$ cat config.mk
export PLATFORM = asap7
export DESIGN_NAME = fir_decim_fifo
export DESIGN_NICKNAME = d
export VERILOG_FILES = /design/src/rtl/fir_decim_fifo.sv
export SDC_FILE = /design/constraint.sdc
export NUM_CORES = 1
export LEC_CHECK = 0
export ABC_AREA = 1
export BUFFER_PORTS_ARGS = -buffer_cell BUFx4_ASAP7_75t_R
export CORE_MARGIN = 1
export CORE_UTILIZATION = 40
export CORNER = BC
export CTS_CLUSTER_SIZE = 12
export DETAILED_ROUTE_END_ITERATION = 10
export PLACE_DENSITY = 0.64
export SETUP_SLACK_MARGIN = 5.0
export SKIP_LAST_GASP = 1
export SLEW_MARGIN = 10
export SYNTH_ARGS = -nofsm -noshare
export SYNTH_HDL_FRONTEND = slang
export SYNTH_SLANG_ARGS = --single-unit
$ cat constraint.sdc
# times in ps, capacitances in fF
create_clock -name clk -period 240 [get_ports clk]
set_input_delay 24 -clock clk [delete_from_list [all_inputs] [get_ports clk]]
set_output_delay 24 -clock clk [all_outputs]
set_load 0.5 [all_outputs]
$ cat src/rtl/fir_decim_fifo.sv
// Decimate-by-2^M_LOG2 stage with a first-word-fall-through output FIFO and sticky overflow.
// Optional macro FIR_DECIM_AVG_EN: emit the group average instead of the last sample of each group.
module fir_decim_fifo #(
   parameter int N          = 16,
   parameter int M_LOG2     = 2,
   parameter int DEPTH_LOG2 = 3
) (
   input  logic                  clk,
   input  logic                  reset,
   input  logic                  inValid,
   input  logic [N-1:0]          dataIn,
   input  logic                  outReady,
   input  logic                  clrOvf,
   output logic                  outValid,
   output logic [N-1:0]          dataOut,
   output logic [DEPTH_LOG2:0]   level,
   output logic                  overflow
);

   localparam int M     = 1 << M_LOG2;
   localparam int DEPTH = 1 << DEPTH_LOG2;
   localparam int PH_W  = (M_LOG2 > 0) ? M_LOG2 : 1;
   localparam int LV_W  = DEPTH_LOG2 + 1;

   logic [PH_W-1:0]       r_phase;
   logic [N-1:0]          r_mem [DEPTH];
   logic [DEPTH_LOG2-1:0] r_wr_ptr;
   logic [DEPTH_LOG2-1:0] r_rd_ptr;
   logic [LV_W-1:0]       r_level;
   logic                  r_valid;
   logic                  r_ovf;

   logic                  w_last;
   logic                  w_produce;
   logic [N-1:0]          w_value;
   logic                  w_full;
   logic                  w_pop;
   logic                  w_push;
   logic                  w_drop;
   logic [LV_W-1:0]       w_level_nxt;

   // Group phase: only valid input cycles count.
   assign w_last    = (r_phase == PH_W'(M - 1));
   assign w_produce = inValid && w_last;

   always_ff @(posedge clk or posedge reset) begin
      if (reset) begin
         r_phase <= '0;
      end else if (inValid) begin
         r_phase <= w_last ? '0 : r_phase + PH_W'(1);
      end
   end

`ifdef FIR_DECIM_AVG_EN
   localparam int ACC_W = N + M_LOG2;

   logic [ACC_W-1:0] r_acc;
   logic [ACC_W-1:0] w_sum;

   function automatic logic [N-1:0] f_avg(input logic [ACC_W-1:0] sum);
      logic [ACC_W-1:0] shifted;
      shifted = sum >> M_LOG2;
      return shifted[N-1:0];
   endfunction

   // Phase 0 reloads with the new sample so consecutive groups need no idle cycle.
   assign w_sum   = (r_phase == '0) ? ACC_W'(dataIn) : r_acc + ACC_W'(dataIn);
   assign w_value = f_avg(w_sum);

   always_ff @(posedge clk or posedge reset) begin
      if (reset) begin
         r_acc <= '0;
      end else if (inValid) begin
         r_acc <= w_sum;
      end
   end
`else
   assign w_value = dataIn;
`endif

   // A full FIFO still accepts a sample when the head is popped in the same cycle.
   assign w_full = (r_level == LV_W'(DEPTH));
   assign w_pop  = r_valid && outReady;
   assign w_push = w_produce && (!w_full || w_pop);
   assign w_drop = w_produce && w_full && !w_pop;

   always_comb begin
      w_level_nxt = r_level;
      if (w_push && !w_pop) begin
         w_level_nxt = r_level + LV_W'(1);
      end else if (!w_push && w_pop) begin
         w_level_nxt = r_level - LV_W'(1);
      end
   end

   always_ff @(posedge clk) begin
      if (w_push) begin
         r_mem[r_wr_ptr] <= w_value;
      end
   end

   always_ff @(posedge clk or posedge reset) begin
      if (reset) begin
         r_wr_ptr <= '0;
         r_rd_ptr <= '0;
         r_level  <= '0;
         r_valid  <= 1'b0;
         r_ovf    <= 1'b0;
      end else begin
         if (w_push) begin
            r_wr_ptr <= r_wr_ptr + DEPTH_LOG2'(1);
         end
         if (w_pop) begin
            r_rd_ptr <= r_rd_ptr + DEPTH_LOG2'(1);
         end
         r_level <= w_level_nxt;
         r_valid <= (w_level_nxt != '0);
         // A drop in the same cycle as a clear keeps the flag set.
         if (w_drop) begin
            r_ovf <= 1'b1;
         end else if (clrOvf) begin
            r_ovf <= 1'b0;
         end
      end
   end

   assign outValid = r_valid;
   assign dataOut  = r_valid ? r_mem[r_rd_ptr] : '0;
   assign level    = r_level;
   assign overflow = r_ovf;

endmodule
==> results of run 1 <==
-- layout make-up --
class | count | area, sq um | area share
multi-input combinational | 501 | 48.8 | 0.419
sequential | 142 | 42.6 | 0.366
timing repair buffer | 123 | 12.4 | 0.106
clock buffer | 25 | 5.41 | 0.0465
tap | 116 | 3.38 | 0.0291
inverter | 49 | 2.32 | 0.0199
clock inverter | 7 | 0.889 | 0.00764
tie | 14 | 0.612 | 0.00526
-- cells by family (layout without fill, tap and decap cells) --
logic type	after synthesis	in the layout
other	1	14
XOR/XNOR	11	11
AND/OR/NAND/NOR	170	170
buffers and inverters	101	204
flip-flops	142	142
AO/OA/AOI/OAI	320	320
-- worst paths after layout --
path | endpoint | cells after the start
hold / removal | r_mem[0][7] | 3
setup / recovery | dataOut[2] | 8
max in group asynchronous | r_wr_ptr[2] | 4
min in group asynchronous | overflow | 4
hold reg to reg | r_mem[4][11] | 2
setup reg to reg | r_mem[6][13] | 7
-- what timing repair did --
item                                    in CTS  in global routing
gates resized for setup                     36                  2
setup buffers                                4                  0
gates cloned                                 7                  0
endpoints found under the setup margin      16                 16
hold buffers                                44                  0
pin swaps                                   33                 18
endpoints found under the hold margin      145                  0
-- registers in the layout, summed over array words and instances (netlist names) --
register  flops
level         4
overflow      1
r_wr_ptr      3
r_mem       128
r_rd_ptr      3
r_phase       2
outValid      1
-- per-layer routing --
layer  track usage  wire [microns]
M3           0.156             980
M2           0.208             913
M5          0.0161              35
M7               0               0
M6               0               0
M4          0.0207             168
-- worst min-delay path, delay by kind of cell --
family / cells / cell delay [ps]
buffers and inverters: 2 / 31
AO/OA/AOI/OAI: 1 / 18
-- per-stage QoR --
| stage | setup slack [ps] | util |
|---|---|---|
| floorplan | 36.8 | - |
| global placement | 23.5 | 0.426 |
| detailed placement | 19.9 | 0.426 |
| CTS | -24.8 | 0.473 |
| global route | -36.3 | 0.473 |
| finish | -26.1 | 0.473 |
-- report_power, final --
part / internal [mW] / switching, mW
clock network: 0.656 / 0.393
logic: 1.60 / 1.18
registers: 1.73 / 0.343
total: 3.98 / 1.92
-- cell usage in the layout (no fill, tap or decap), types with 18 or more instances in the layout --
cell type / synthesis / routed
INVx1: 45 / 44
AO21x1: 162 / 162
BUFx4: 0 / 30
OAI21x1: 23 / 23
BUFx2: 25 / 44
DFFHQNx1: 128 / 128
AOI21x1: 20 / 20
NAND2x1: 138 / 138
BUFx6f: 13 / 18
OA21x2: 113 / 113
==> impl_metrics.ini, run 1 <==
[clock_tree]
clockBufferDepth = 2
cts_tree = done
htreeDepth = 4
numCtsBuffers = 17
clk_pin_slew_worst_paths_ps = 12
cts_root_buf = BUFx4
clock_latency_ps = 61
clock-sinks = 142

[critical_path]
crit_arrival_ps = 242
worstPathRequired_ps = 216
worstSetupEndpointType = output port
path_buf_inv = 4
path_cells = INVx3, BUFx6f, BUFx6f, AO21x1, AO21x1, AO21x1, AOI21x1, BUFx4f
cp_common_cell = AO21x1
reg2reg_from = level[1]
crit_type = register to output port
cpMaxStageDelayCell = DFFASRHQNx1
r2r_slack_ps = 22
crit_fanout = 5
path_delay_family = compound AO/OA/AOI/OAI gates
worstSetupStartpoint = r_rd_ptr[0]
startpoint_type = register
cpPeakStageDelay_ps = 55

[logic_synthesis]
yosysUniqueCellTypes = 29
synth-compound-area-share = 0.313
yosysTopAreaCell = DFFHQNx1
synth_common_cells = AO21x1 (162), NAND2x1 (138), DFFHQNx1 (128), OA21x2 (113), INVx1 (45)
synth_most_common_cell = AO21x1
yosys.area_share.adder = 0
synth.area.top_cells = DFFHQNx1 (38%), AO21x1 (14%), NAND2x1 (12%)
yosysWarnings = 1
ys_seq_area_frac = 0.429
synthSimpleGateAreaFrac = 0.161
ys_async_sr_fraction = 0.0986
ys.flop_type = DFFHQNx1
synth_comb_area_leader = compound AO/OA/AOI/OAI gates
synth_top_area_share = 0.376
synth_seq_cells = 142
syn_avg_cell_area_sq_um = 0.133
synth-xor-area-share = 0.0178
netlist_instances = 745
syn-cell-area_sq_um = 99.3

[routing]
viasPerCell = 7.12
final_antenna_net_count = 0
avgRoutedWirePerCell_microns = 2.15
drcViolationCount = 0
drt_pre_antenna_iters = 3
vias = 6961
wirelength_microns = 2100
drt-initial-drc-count = 136

[power]
ir_worst_vdd_uv = 10700
p_leak_nw = 70.2
powerDensity_nw_per_um2 = 50700
p_total_mw = 5.91

[sta]
slew_violations = 0
grt_setup_unrepaired = yes
setup_viol = 16
final.setup.tns_ps = -368
finalClockSkew_ps = 3.09
relSlewSlack = 0.620
tightest_slew_ps = 122
whs_ps = 2.22
fin_crit_ps = 266
max_freq_ghz = 3.76
final_hold_viol_count = 0
period_share = 1.11
fin_ws_ps = -26.1

[floorplan]
pin_count = 43
dieArea_sq_um = 315
row_count = 58
core_area_sq_um = 246
die_y_microns = 17.8
dieWidth_microns = 17.8
start_util = 0.403

[final_layout]
finalNonFillerCells = 977
final_area_sq_um = 116
syn2layout_area_growth_pct = 17.2
final.fill_count = 1235
nNetsFinal = 869
drive_gt1_frac = 0.346
diodes = 0

[global_routing]
grt_pass1_wl_microns = 3310
grt_max_degree = 35
grt_overflow = 0
grt_pass1_vias = 6188
grt_use_total = 0.0820

[placed_design]
dpl_cell_area_sq_um = 105
dpl.cell_count = 890
gp_congestion = 0.525
port_buffers = 42
hpwl_microns = 1220

[outcome]
violations = setup timing
status = finished with violations

[min_path]
min_from = dataIn[7]
hold_class = input pin to register

[run]
drv_cap = 0
No activity file was read; power rests on OpenSTA's default activity.
==> run 2: changes to the inputs <==
--- a/config.mk
+++ b/config.mk
@@ -5,7 +5,6 @@
 export SDC_FILE = /design/constraint.sdc
 export NUM_CORES = 1
 export LEC_CHECK = 0
-export ABC_AREA = 1
 export BUFFER_PORTS_ARGS = -buffer_cell BUFx4_ASAP7_75t_R
 export CORE_MARGIN = 1
 export CORE_UTILIZATION = 40
==> run 2 against run 1 <==
The flow still finishes with violations (setup timing). Die area increased by 0.86%. Worst hold slack improved by 0.39 ps. Clock skew increased by 1.2 ps. Maximum frequency decreased by 1.1%. Register-to-register slack about the same. Count of clock-buffer cells in the layout decreased by 1.
==> impl_metrics.ini, run 2 <==
[logic_synthesis]
synth-compound-area-share = 0.215
yosysTopAreaCell = DFFHQNx1
syn-cell-area_sq_um = 100
synth_top_area_share = 0.372
synth-xor-area-share = 0.0160
synth_seq_cells = 142
ys_seq_area_frac = 0.425
syn_avg_cell_area_sq_um = 0.131
yosysWarnings = 1
ys_async_sr_fraction = 0.0986
synth.area.top_cells = DFFHQNx1 (37%), NAND2x1 (14%), OA21x2 (10%)
synth_comb_area_leader = simple AND/OR/NAND/NOR gates
yosysUniqueCellTypes = 31
synth_most_common_cell = NAND2x1
synth_common_cells = NAND2x1 (163), DFFHQNx1 (128), OA21x2 (99), INVx1 (77), OA211x2 (64)
synthSimpleGateAreaFrac = 0.243
ys.flop_type = DFFHQNx1
yosys.area_share.adder = 0
netlist_instances = 764

[critical_path]
ff2ff_path_depth = 6
worstSetupEndpointType = output port
cpPeakStageDelay_ps = 43
worstPathRequired_ps = 216
crit_fanout = 16
cpMaxStageDelayCell = DFFASRHQNx1
crit_arrival_ps = 245
crit_type = register to output port
path_cells = BUFx6f, BUFx24, NAND2x1, OA211x2, OR3x1, AND3x1, BUFx4
startpoint_type = register

[global_routing]
grt_overflow = 0
grt_max_degree = 36
grt_pass1_wl_microns = 3150
grt_use_total = 0.0773
grt_pass1_vias = 6184

[clock_tree]
htreeDepth = 4
clock-sinks = 142
clk_pin_slew_worst_paths_ps = 13
cts_root_buf = BUFx4
cts_tree = done
numCtsBuffers = 17
clockBufferDepth = 2
clock_latency_ps = 63

[min_path]
hold_depth = 4
hold_class = input pin to register

[floorplan]
row_count = 58
core_area_sq_um = 247
die_y_microns = 17.8
start_util = 0.406
pin_count = 43
dieWidth_microns = 17.8
dieArea_sq_um = 318

[sta]
tightest_slew_ps = 89.5
slew_violations = 0
fin_crit_ps = 269
setup_viol = 16
grt_setup_unrepaired = yes
whs_ps = 2.61
max_freq_ghz = 3.72
period_share = 1.12
relSlewSlack = 0.720
final_hold_viol_count = 0
finalClockSkew_ps = 4.28
fin_ws_ps = -29.0

[final_layout]
post-route-util = 0.476
syn2layout_area_growth_pct = 17.4
finalNonFillerCells = 984
final.fill_count = 1219
layout_commonest_cell = NAND2x1
largest_register_ff_count = 128
final_cell_mix = NAND2x1 (162), DFFHQNx1 (128), OA21x2 (99)
drive_gt1_frac = 0.385
nNetsFinal = 876
diodes = 0
regMostFlops = r_mem

[placed_design]
gp_congestion = 0.534
dpl.cell_count = 899
port_buffers = 42
hpwl_microns = 1190

[routing]
wl_m4_microns = 163
vias = 6852
wirelength_microns = 2040
drcViolationCount = 0
drt_pre_antenna_iters = 4
dr_wl_m3_microns = 971
drt-initial-drc-count = 115
avgRoutedWirePerCell_microns = 2.07
viasPerCell = 6.96
final_antenna_net_count = 0
m2_length_microns = 885

[outcome]
status = finished with violations
violations = setup timing

[power]
ir_worst_vdd_uv = 17000
powerDensity_nw_per_um2 = 49300
p_leak_nw = 75.8

[run]
drv_cap = 0
## run 2: cell count changes after synthesis, sizes merged, moves of 9 or more
cell | before | now
AND3 | 1 | 20
AO21 | 162 | 35
AOI21 | 20 | 0
INV | 49 | 78
NAND2 | 145 | 163
NOR2 | 18 | 36
OA21 | 113 | 99
OA211 | 0 | 64
OAI21 | 23 | 1
OR3 | 0 | 36
XNOR2 | 1 | 10
XOR2 | 10 | 0
## run 2: layer usage
layer | GRT usage | vias to the layer above | part of all wire
M1 | - | 2687 | -
M7 | 0 | - | 0
M6 | 0 | 0 | 0
M5 | 0.0135 | 0 | 0.011
M4 | 0.0227 | 25 | 0.080
M2 | 0.193 | 3820 | 0.43
M3 | 0.149 | 320 | 0.48
## run 2: worst paths after layout
path,from,end,slack (ps)
setup / recovery,r_rd_ptr[0],dataOut[3],-29
hold / removal,outReady,r_rd_ptr[1],3
setup reg to reg,level[1],r_mem[3][13],22
hold reg to reg,r_mem[5][1],r_mem[5][1],45
max in group asynchronous,reset,r_rd_ptr[2],210
min in group asynchronous,reset,level[3],8
## run 2: logic make-up (layout without fill, tap and decap cells)
| group | after synthesis | in the layout |
|---|---|---|
| compound gates | 204 | 204 |
| simple gates | 269 | 269 |
| other cells | 1 | 14 |
| xor+xnor | 10 | 10 |
| flops | 142 | 142 |
| buf+inv | 138 | 229 |
## run 2: layout make-up
class / count / area [sq um] / area share
clock buffer: 24 / 5.90 / 0.0502
clock inverter: 8 / 1.06 / 0.00905
inverter: 78 / 3.43 / 0.0291
multi-input combinational: 483 / 47.6 / 0.405
sequential: 142 / 42.6 / 0.362
tap: 116 / 3.38 / 0.0288
tie: 14 / 0.612 / 0.00521
timing repair buffer: 119 / 13.0 / 0.111
## run 2: timing repair
| action | CTS | global route |
|---|---|---|
| pin swaps | 0 | 8 |
| gates cloned | 3 | 4 |
| resized for setup | 3 | 5 |
| endpoints found under the setup margin | 16 | 16 |
| hold buffers | 43 | 0 |
| hold endpoints to repair | 145 | 0 |
| setup buffers | 3 | 0 |
## run 2: report_power, final
group          total (mW)  internal, mW  switching, mW
sequential           2.02          1.67          0.353
clock                1.15         0.735          0.414
combinational        2.63          1.62           1.02
total                5.80          4.02           1.79
## run 2: per-stage QoR
stage	instance area, sq um	worst slack (ps)	setup TNS, ps	total power [mW]
finish	118	-29.0	-419	5.80
detailed placement	105	27.2	0	4.48
CTS	117	-27.9	-403	5.74
global placement	105	29.5	0	4.48
floorplan	101	35.4	0	4.05
global route	118	-35.5	-538	5.98
## run 2: worst max-delay path, delay by kind of cell (launching register included)
kind | cells | cell delay, ps
buffers and inverters | 3 | 62
DFF | 1 | 43
AOI/OAI and AO/OA | 1 | 27
and+or+nand+nor | 3 | 43
==> run 3: changes to the inputs <==
--- a/config.mk
+++ b/config.mk
@@ -7,11 +7,12 @@
 export LEC_CHECK = 0
 export BUFFER_PORTS_ARGS = -buffer_cell BUFx4_ASAP7_75t_R
 export CORE_MARGIN = 1
-export CORE_UTILIZATION = 40
+export CORE_UTILIZATION = 55
 export CORNER = BC
+export CTS_BUF_LIST = BUFx16f_ASAP7_75t_R
 export CTS_CLUSTER_SIZE = 12
 export DETAILED_ROUTE_END_ITERATION = 10
-export PLACE_DENSITY = 0.64
+export PLACE_DENSITY = 0.81
 export SETUP_SLACK_MARGIN = 5.0
 export SKIP_LAST_GASP = 1
 export SLEW_MARGIN = 10
==> run 3 against run 2 <==
Worst hold slack lost 0.94 ps. Register-to-register slack lost 7 ps. Count of clock-buffer cells in the layout down 4. Core utilization rose by 18 points. Critical endpoint is now dataOut[5]. Critical path depth down 2. Highest routed layer unchanged. The flow still finishes with violations (setup timing). Sequential share of layout area grew 0.34 points.
==> impl_metrics.ini, run 3 (synthesis gave the netlist of run 2 again) <==
[clock_tree]
clk_pin_slew_worst_paths_ps = 9
cts_root_buf = BUFx16f
numCtsBuffers = 17
clock-sinks = 142
htreeDepth = 4
cts_tree = done
clockBufferDepth = 2
clock_latency_ps = 47

[routing]
viasPerCell = 7.10
dr_wl_m3_microns = 1000
drt_pre_antenna_iters = 4
avgRoutedWirePerCell_microns = 2.06
m2_length_microns = 684
top_layer_used = M5
wl_m4_microns = 216
wirelength_microns = 1940
drcViolationCount = 0
vias = 6659
final_antenna_net_count = 0
drt-initial-drc-count = 115

[critical_path]
crit_arrival_ps = 235
crit_fanout = 34
worstSetupEndpointType = output port
crit_type = register to output port
r2r_end = r_mem[6][11]
worstPathRequired_ps = 216
startpoint_type = register
ff2ff_path_depth = 6
r2r_slack_ps = 14
reg2reg_from = level[2]

[sta]
fin_ws_ps = -19.5
setup_viol = 16
max_freq_ghz = 3.85
whs_ps = 1.66
final.setup.tns_ps = -206
relSlewSlack = 0.640
final_hold_viol_count = 0
slew_violations = 0
grt_setup_unrepaired = yes
finalClockSkew_ps = 3.98
period_share = 1.08
tightest_slew_ps = 115
fin_crit_ps = 259

[power]
p_leak_nw = 76.4
powerDensity_nw_per_um2 = 51400
ir_worst_vdd_uv = 13300

[floorplan]
dieArea_sq_um = 240
pin_count = 43
start_util = 0.563
core_area_sq_um = 178
die_y_microns = 15.5
row_count = 49
dieWidth_microns = 15.5

[min_path]
hold_depth = 2
min_from = dataIn[12]
hold_class = input pin to register
hold_end = r_mem[2][12]

[final_layout]
post-route-util = 0.655
nNetsFinal = 848
syn2layout_area_growth_pct = 16.3
seqCellArea_sq_um = 42.6
finalNonFillerCells = 938
drive_gt1_frac = 0.371
diodes = 0
largest_register_ff_count = 128
layout_commonest_cell = NAND2x1
multi_input_area_sq_um = 48.0
final.fill_count = 818
regMostFlops = r_mem
final_cell_mix = NAND2x1 (156), DFFHQNx1 (128), OA21x2 (99)

[placed_design]
dpl.cell_count = 883
port_buffers = 42
hpwl_microns = 1180
gp_congestion = 0.542
pre_cts_ws_ps = 21.1

[global_routing]
grt_pass1_wl_microns = 3150
grt_overflow = 0
grt_pass1_vias = 6373
grt_max_degree = 35
grt_use_total = 0.102

[run]
drv_cap = 0

[outcome]
violations = setup timing
status = finished with violations
==> run 3: cell count changes in the layout (fill, tap and decap cells not counted), sizes merged <==
cell and change:
INV +5, CKINVDC -1, BUF -32
==> run 3: worst max-delay path, stage by stage, from the launching register on <==
cell,delay (ps)
DFFASRHQNx1,45
BUFx3,30
OA211x2,47
OR3x1,21
AND3x1,16
BUFx4f,14
==> run 3: metal layers <==
layer / GRT usage / vias to the layer above
M7: 0 / -
M6: 0 / 0
M5: 0.0238 / 0
M4: 0.0326 / 34
M3: 0.215 / 398
M2: 0.221 / 3596
M1: - / 2631
==> run 3: worst max path at each step <==
| stage | start | end | slack (ps) | depth (start not counted) |
|---|---|---|---|---|
| after floorplan | level[2] | r_mem[6][10] | 35 | 7 |
| after global placement | r_rd_ptr[1] | dataOut[13] | 25 | 6 |
| after detailed placement | level[2] | r_mem[5][7] | 21 | 6 |
| after CTS | r_rd_ptr[0] | dataOut[1] | -12 | 8 |
| after global routing | r_rd_ptr[0] | dataOut[1] | -18 | 8 |
| final | r_rd_ptr[1] | dataOut[5] | -19 | 5 |
==> run 3: timing repair <==
action	4_1_cts	5_1_grt
pin swaps	53	22
cloned	12	0
endpoints found under the hold margin	5	0
setup endpoints to repair	16	16
hold buffers	6	0
resized for setup	69	2
setup buffers	5	0
==> run 3: power breakdown <==
group	internal, mW	switching [mW]
logic	1.68	1.07
registers	1.67	0.372
clock network	0.775	0.418
==> run 3: area by class of cell <==
| class | count | share of cell area |
|---|---|---|
| sequential | 142 | 0.366 |
| clock inverter | 12 | 0.00663 |
| multi-input combinational | 483 | 0.412 |
| clock buffer | 20 | 0.0550 |
| inverter | 78 | 0.0295 |
| tie | 14 | 0.00525 |
| tap | 98 | 0.0245 |
| timing repair buffer | 91 | 0.102 |
==> run 3: per-stage QoR <==
stage               area, sq um  power [mW]
finish                      117        5.99
global route                117        6.16
CTS                         116        5.98
detailed placement          104        4.47
global placement            104        4.43
floorplan                   101        4.05
